<file path="src/rtl/dma_controller.sv">
// dma_controller
//   Moves up to NUM_BLOCKS device blocks into memory for one CPU command.
//   The CPU issues a command (base word address, length in words). The block
//   requests the bus, selects each device block in turn through dev_offset and
//   writes it to memory as one BLOCK_WORDS-word burst. When the last burst has
//   been acknowledged it raises dma_done for one cycle.
//
//   Optional feature: define DMA_CYCLE_STEAL_EN to release the bus for one
//   cycle after every non-final burst so the CPU can use it between bursts.
//   With the macro undefined the bus is held for the whole transfer.
//
// Ports
//   clk, reset_n            clock, asynchronous active-low reset
//   cmd_valid/addr/length   one-cycle command strobe with base address and length
//   BR / BG                 bus request out / bus grant in
//   dev_offset, dev_data    device block select (all-ones = none) and block data
//   mem_write, mem_addr,    burst write strobe, burst base address,
//   mem_data, mem_ack       burst data (combinational from dev_data), burst done
//   busy, dma_done          not-idle flag, one-cycle completion interrupt
//   dbg_state               current FSM state, for observation only
//
// Bus handshake: BR is the request and BG the grant. A burst is only presented
// (mem_write high) while the grant is held; mem_ack is honoured only in a cycle
// where a burst is presented and wins over a grant withdrawn in that same cycle.
// A withdrawn grant without an ack aborts the burst, which is retried later.
module dma_controller #(
   parameter int WORD_SIZE   = 16,
   parameter int BLOCK_WORDS = 4,
   parameter int NUM_BLOCKS  = 3,
   parameter int OFF_W       = 2
) (
   input  logic                         clk,
   input  logic                         reset_n,
   input  logic                         cmd_valid,
   input  logic [15:0]                  cmd_addr,
   input  logic [15:0]                  cmd_length,
   output logic                         BR,
   input  logic                         BG,
   output logic [OFF_W-1:0]             dev_offset,
   input  logic [WORD_SIZE*BLOCK_WORDS-1:0] dev_data,
   output logic                         mem_write,
   output logic [15:0]                  mem_addr,
   output logic [WORD_SIZE*BLOCK_WORDS-1:0] mem_data,
   input  logic                         mem_ack,
   output logic                         busy,
   output logic                         dma_done,
   output logic [2:0]                   dbg_state
);

   typedef enum logic [2:0] {
      IDLE    = 3'd0,
      REQ     = 3'd1,
      XFER    = 3'd2,
      RELEASE = 3'd3,
      DONE    = 3'd4
   } state_t;

   state_t           state, state_nx;
   logic [OFF_W-1:0] idx, idx_nx;
   logic [OFF_W-1:0] nblk, nblk_in;
   logic [15:0]      base;
   logic [15:0]      len_blk;

   // Whole blocks requested, clamped to what the device holds; the two low
   // length bits (a partial block) are dropped.
   assign len_blk = cmd_length >> 2;
   assign nblk_in = (len_blk >= 16'(NUM_BLOCKS)) ? OFF_W'(NUM_BLOCKS) : OFF_W'(len_blk);

   assign mem_data  = dev_data;
   assign dbg_state = state;

   always_comb begin
      state_nx = state;
      idx_nx   = idx;
      case (state)
         IDLE: begin
            if (cmd_valid) begin
               idx_nx   = '0;
               state_nx = (nblk_in != '0) ? REQ : DONE;
            end
         end
         REQ: begin
            if (BG) state_nx = XFER;
         end
         XFER: begin
            if (mem_ack) begin
               idx_nx = idx + OFF_W'(1);
               if (idx + OFF_W'(1) == nblk) begin
                  state_nx = DONE;
               end else begin
`ifdef DMA_CYCLE_STEAL_EN
                  state_nx = RELEASE;
`else
                  state_nx = XFER;
`endif
               end
            end else if (!BG) begin
               // grant lost mid-burst: same idx is retried after re-grant
               state_nx = REQ;
            end
         end
         RELEASE: state_nx = REQ;
         DONE:    state_nx = IDLE;
         default: state_nx = IDLE;
      endcase
   end

   // Outputs are decoded from the next state so they change together with it.
   always_ff @(posedge clk or negedge reset_n) begin
      if (!reset_n) begin
         state      <= IDLE;
         idx        <= '0;
         nblk       <= '0;
         base       <= '0;
         BR         <= 1'b0;
         mem_write  <= 1'b0;
         busy       <= 1'b0;
         dma_done   <= 1'b0;
         mem_addr   <= '0;
         dev_offset <= '1;
      end else begin
         state <= state_nx;
         idx   <= idx_nx;
         if (state == IDLE && cmd_valid) begin
            base <= cmd_addr;
            nblk <= nblk_in;
         end
         BR        <= (state_nx == REQ) || (state_nx == XFER);
         mem_write <= (state_nx == XFER);
         busy      <= (state_nx != IDLE);
         dma_done  <= (state_nx == DONE);
         if (state_nx == XFER) begin
            dev_offset <= idx_nx;
            mem_addr   <= base + 16'(idx_nx) * 16'(BLOCK_WORDS);
         end else begin
            dev_offset <= '1;
         end
      end
   end

endmodule

</file>
<file path="config.mk">
export PLATFORM = ihp-sg13g2
export DESIGN_NAME = dma_controller
export DESIGN_NICKNAME = d
export VERILOG_FILES = /design/src/rtl/dma_controller.sv
export SDC_FILE = /design/constraint.sdc
export NUM_CORES = 1
export LEC_CHECK = 0
export BUFFER_PORTS_ARGS = -buffer_cell sg13g2_buf_2
export CAP_MARGIN = 0
export CORE_MARGIN = 20
export CORE_UTILIZATION = 40
export CTS_BUF_LIST = sg13g2_buf_16
export DETAILED_ROUTE_END_ITERATION = 7
export PLACE_DENSITY_LB_ADDON = 0.3
export SETUP_SLACK_MARGIN = 0.5
export SYNTH_ARGS = -nofsm -noshare
export SYNTH_HDL_FRONTEND = slang
export SYNTH_SLANG_ARGS = --single-unit
</file>
<file path="constraint.sdc">
create_clock -name clk -period 1.6 [get_ports clk]
set_clock_uncertainty 0.1 [all_clocks]
set_input_delay 0.32 -clock clk [delete_from_list [all_inputs] [get_ports clk]]
set_output_delay 0.32 -clock clk [all_outputs]
set_load 0.03 [all_outputs]
</file>
Word-level counts from Yosys, hierarchy flattened
Cells that the tools add are included.
- register bits after elaboration: 45
- latch bits: 0
- RAM bits: 0
- bits in read-only memories: 0
- input bits: 101
- output and inout bits: 89
- word-level logic and storage cells: 37
- memories kept: 0
- add/subtract/negate cells: 2
- multipliers: 0
- divide/modulo/power cells: 0
- $lt $le $gt $ge: 1
- eq/ne operators: 7
- shift operators: 0
- multiplexer cells: 12
- bitwise operators: 0
- reductions and logical operators: 5
- operator list (cell ; number):
    $mux 3 ; 6
    $add 16x4->16 ; 1
    $ge 14x2->1 const B ; 1
    $pmux 3 s4 ; 1
    $eq 3x2->1 const B ; 3
    $mux 2 ; 4
    $eq 3x1->1 const B ; 2
    $pmux 2 s2 ; 1
    $eq 3x3->1 const B ; 1
    $logic_not 3->1 ; 1
    $reduce_bool 3->1 ; 1
    $add 2x1->2 const B ; 1
    $eq 2x2->1 ; 1
    $reduce_bool 2->1 ; 1
    $logic_and 1x1->1 ; 1
    $logic_or 1x1->1 ; 1

Logic depth before layout (Yosys ltp)
- depth after elaboration: 8
- gate-level depth with buffers: 9
- mapped depth without buffers: 7

Worst setup path after synthesis
No wires, ideal clock.
- path kind: reg2reg
- from: register state[1], in the netlist dbg_state[1]
- to: register mem_addr[10]
- data arrival time: 1190 ps
- required time: 1368 ps
- setup slack: 179 ps
- stages on the path, launching flop included: 9
- clock period less this slack: 1421 ps
- cells stage by stage: dfrbpq_1 > or2_1 > a21oi_2 > a21o_2 > a221oi_1 > buf_4 > buf_8 > or4_1 > nand4_1
- elaborated cells between the ends (all ways): 12
- those cells by class: 1 x add/sub; 4 x eq/ne; 6 x mux; 1 x reduce/logical
- RTL lines (item ; line ; text):
    start: declaration ; 58 ; state_t state, state_nx;
    start signal: assignment ; 122 ; state <= state_nx;
    $eq 3x2->1 or $logic_not 3->1 (tied branches) ; 75 ; case (state)
    $pmux 2 s2 * ; 75 ;
    net idx_nx[1] ; 59 ; logic [OFF_W-1:0] idx, idx_nx;
    $add 16x4->16 * ; 134 ; mem_addr <= base + 16'(idx_nx) * 16'(BLOCK_WORDS);
    end signal: assignment ; 134 ;
    end: declaration ; 42 ; output logic [15:0] mem_addr,
Mark *: on every way through the listed nets, which the timed path passes. The rest lies on a longest branch.
A chain may end at the register's enable or synchronous reset.

Worst setup path after layout
- from: register idx[0]
- to: register mem_addr[9]
- cells in the longest elaborated chain, start to end: 6
- elaborated cells between the ends (all ways): 10
- those cells by class: 2 x add/sub; 2 x eq/ne; 6 x mux
- RTL lines (item ; line ; text):
    start: declaration ; 59 ;
    start signal: assignment ; 123 ; idx <= idx_nx;
    branches (longest 6 deep; another with $add 16x4->16) ; - ;
Several ways; the timed one is not identified.

==> impl_results.md <==
- Top Ports: 190
- Pleak: 358.7 nW
- Cell count of the worst hold path: 2
- Pins over their fanout limit: 0
- H-tree depth: 3
- Die height: 146.6 um
- Worst path arrival time: 1.31 ns
- Largest cells by area after synthesis: dfrbpq_1 (46%), buf_1 (11%), mux2_1 (7.6%)
- CTS clock-pin slew for the worst setup and hold paths: 0.02 ns
- I/O Buffers: 59
- DR WL/cell: 25.04 um
- FF-to-FF path depth: 9
- Gr usage total: 0.05750
- GPL Wtd Cong: 0.4866
- WP data required: 1.52 ns
- Ant diodes: 0
- Routed WL: 9090 um
- Max cap viols: 0
- Unique masters post-synth: 31
- Critical path startpoint category: flop
- Synthesized area: 4543 um2
- Max Clock Freq: 717.8 MHz
- CTS tree: built
- Total CTS buffers: 9
- Placed cell count: 308
- First-pass GRT wire length: 13940 um
- Synth Instances: 297
- Leading area contributor after synthesis: dfrbpq_1
- Top-area cell type share of the netlist area: 0.4637
- RSZ-0062 raised after global routing: true
- Fin cells: 363
- Synth Register Bits: 43
- Initial DRC count: 136
- Num rows: 27
- Nets: 459
- Max FO, Critical Path: 7
- Share of cells above drive strength 1: 0.3333
- Initial Util: 0.4196
- Vias in the first global route: 2211
- N_taps: 0
- CTS Buffer Depth: 2
- Setup TNS: 0 ns
- Seq/Total Area, Yosys: 0.4637
- Core area: 10830 um2
- Setup Crit Path Kind: reg -> reg
- Final setup violation count: 0
- Hold Crit Class: reg -> reg
- DR DRC count: 0
- DIE AREA: 21480 um2
- Worst slew pin tran: 0.2298 ns
- Hold buffers post-CTS: 0
- Filler cell count in the final layout: 611
- Slew margin rel.: 0.9084
- Syn Area/Cell: 15.30 um2
- Detail Placement HPWL: 6568 um
- DR vias: 2125
- Crit path capture type: flop
- Area grow syn2layout: 27.52%
- Final Hold Viols: 0
- Final ANT Viol Nets: 0
- Yosys warning count: 1
- VDD IR max: 0.01665 V
- Largest net degree at the start of global routing: 9
- First-pass DRT Iterations: 4
- CTS root buf: buf_16
- Total gr overflow: 0
- PwrDens: 972.4 nW/um2
- CTS sink count: 43
- Final Max Slew Viols: 0
- Ratio of final minimum period to clock period: 0.8707
- Period minus WS final: 1.393 ns
- Initial antenna violation count: 0
- Die W: 146.6 um
- Routed vias/inst: 5.854
- Status: finished clean
- Synth Net Count: 398
- Worst skew pair latency: 0.16 ns
synth_stat cells (all sizes together):
library cell / n
a21o: 5
a21oi: 19
a221oi: 2
and2: 1
and4: 1
buf: 77
dfrbpq: 43
inv: 21
mux2: 19
nand2: 21
nand2b: 2
nand3: 16
nand3b: 3
nand4: 6
nor2: 12
nor2b: 5
nor3: 5
nor4: 3
o21ai: 16
or2: 4
or4: 11
xnor2: 5
worst max-delay path: stages, from the launching register on:
cell and delay, ns:
dfrbpq_2 0.22, buf_1 0.08, nor2b_2 0.08, a21oi_2 0.08
o21ai_1 0.09, a221oi_1 0.15, buf_4 0.17, buf_8 0.09
or4_1 0.07, nand4_1 0.12
worst paths after layout:
kind / from / endpoint / slack (ns)
max: idx[0] / mem_addr[9] / 0.21
min: mem_addr[3] / mem_addr[3] / 0.21
max reg2reg: idx[0] / mem_addr[9] / 0.21
min reg2reg: mem_addr[3] / mem_addr[3] / 0.21
max in group asynchronous: reset_n / base[6] / 0.67
min in group asynchronous: reset_n / mem_addr[11] / 0.29
per-layer routing:
layer   GRT usage  up-vias  wire, um
Metal2     0.1495      945      5040
Metal1          -     1108         -
Metal4   0.007306        0       376
Metal3    0.08240       72      3672
Metal5          0        -         0
kinds of logic (layout without fill, tap and decap cells):
kind of cell              count (synthesis)  in the layout  synth area share
AOI/OAI and AO/OA                        42             42           0.09305
xor gates and xnor gates                  5              5           0.01597
buffers and inverters                    98            164            0.1621
DFF                                      43             43            0.4637
muxes                                    19             19           0.07588
and+or+nand+nor                          90             90            0.1893
sequential cells by signal, indices dropped and copies added, names as in the netlist:
register    cells
dma_done        1
mem_addr       16
nblk            2
idx             2
base           16
busy            1
BR              1
dbg_state       2
dev_offset      2
report_power, final:
group | internal (mW) | switching [mW]
Sequential | 2.14 | 0.229
Clock | 0.829 | 0.345
Combinational | 1.05 | 1.04
Total | 4.02 | 1.61
layout make-up:
type                            count  area (um2)  share of cell area
Clock buffer                        9       408.2             0.07047
Sequential cell                    43        2117              0.3655
Timing Repair Buffer              127        1343              0.2318
Inverter                           21       127.0             0.02192
Clock inverter                      7       38.10            0.006577
Multi-Input combinational cell    156        1760              0.3038
per-stage QoR:
stage               worst slack [ns]  utilization  hold slack [ns]  power, mW  cell area (um2)
floorplan                     0.2692            -           0.1757      3.609             4578
detailed placement          0.008961       0.4342           0.1820      3.946             4701
global placement             0.01694       0.4342           0.1781      3.923             4701
finish                        0.2069       0.5351           0.2072      5.633             5793
CTS                           0.2525       0.5101           0.1936      5.453             5523
global route                 0.09535       0.5351           0.2175      5.925             5793
what timing repair did:
| item | CTS | global route |
|---|---|---|
| resized for setup | 36 | 21 |
| cloned | 0 | 0 |
| setup buffers | 23 | 16 |
| endpoints found under the setup margin | 34 | 40 |
| pin swaps | 18 | 18 |
cell usage in the layout (no fill, tap or decap), types with 5 or more instances in the layout:
| cell | Yosys | routed |
|---|---|---|
| buf_8 | 2 | 14 |
| buf_2 | 1 | 65 |
| nor2_1 | 11 | 8 |
| a21oi_1 | 17 | 16 |
| dfrbpq_1 | 43 | 37 |
| buf_4 | 4 | 5 |
| dfrbpq_2 | 0 | 6 |
| nand3_1 | 16 | 16 |
| buf_1 | 70 | 42 |
| inv_1 | 21 | 27 |
| buf_16 | 0 | 10 |
| nand2_1 | 20 | 19 |
| o21ai_1 | 16 | 16 |
| xnor2_1 | 5 | 5 |
| mux2_1 | 19 | 19 |
| or4_1 | 10 | 10 |
| nand4_1 | 6 | 6 |
No activity file was read; power rests on OpenSTA's default activity.
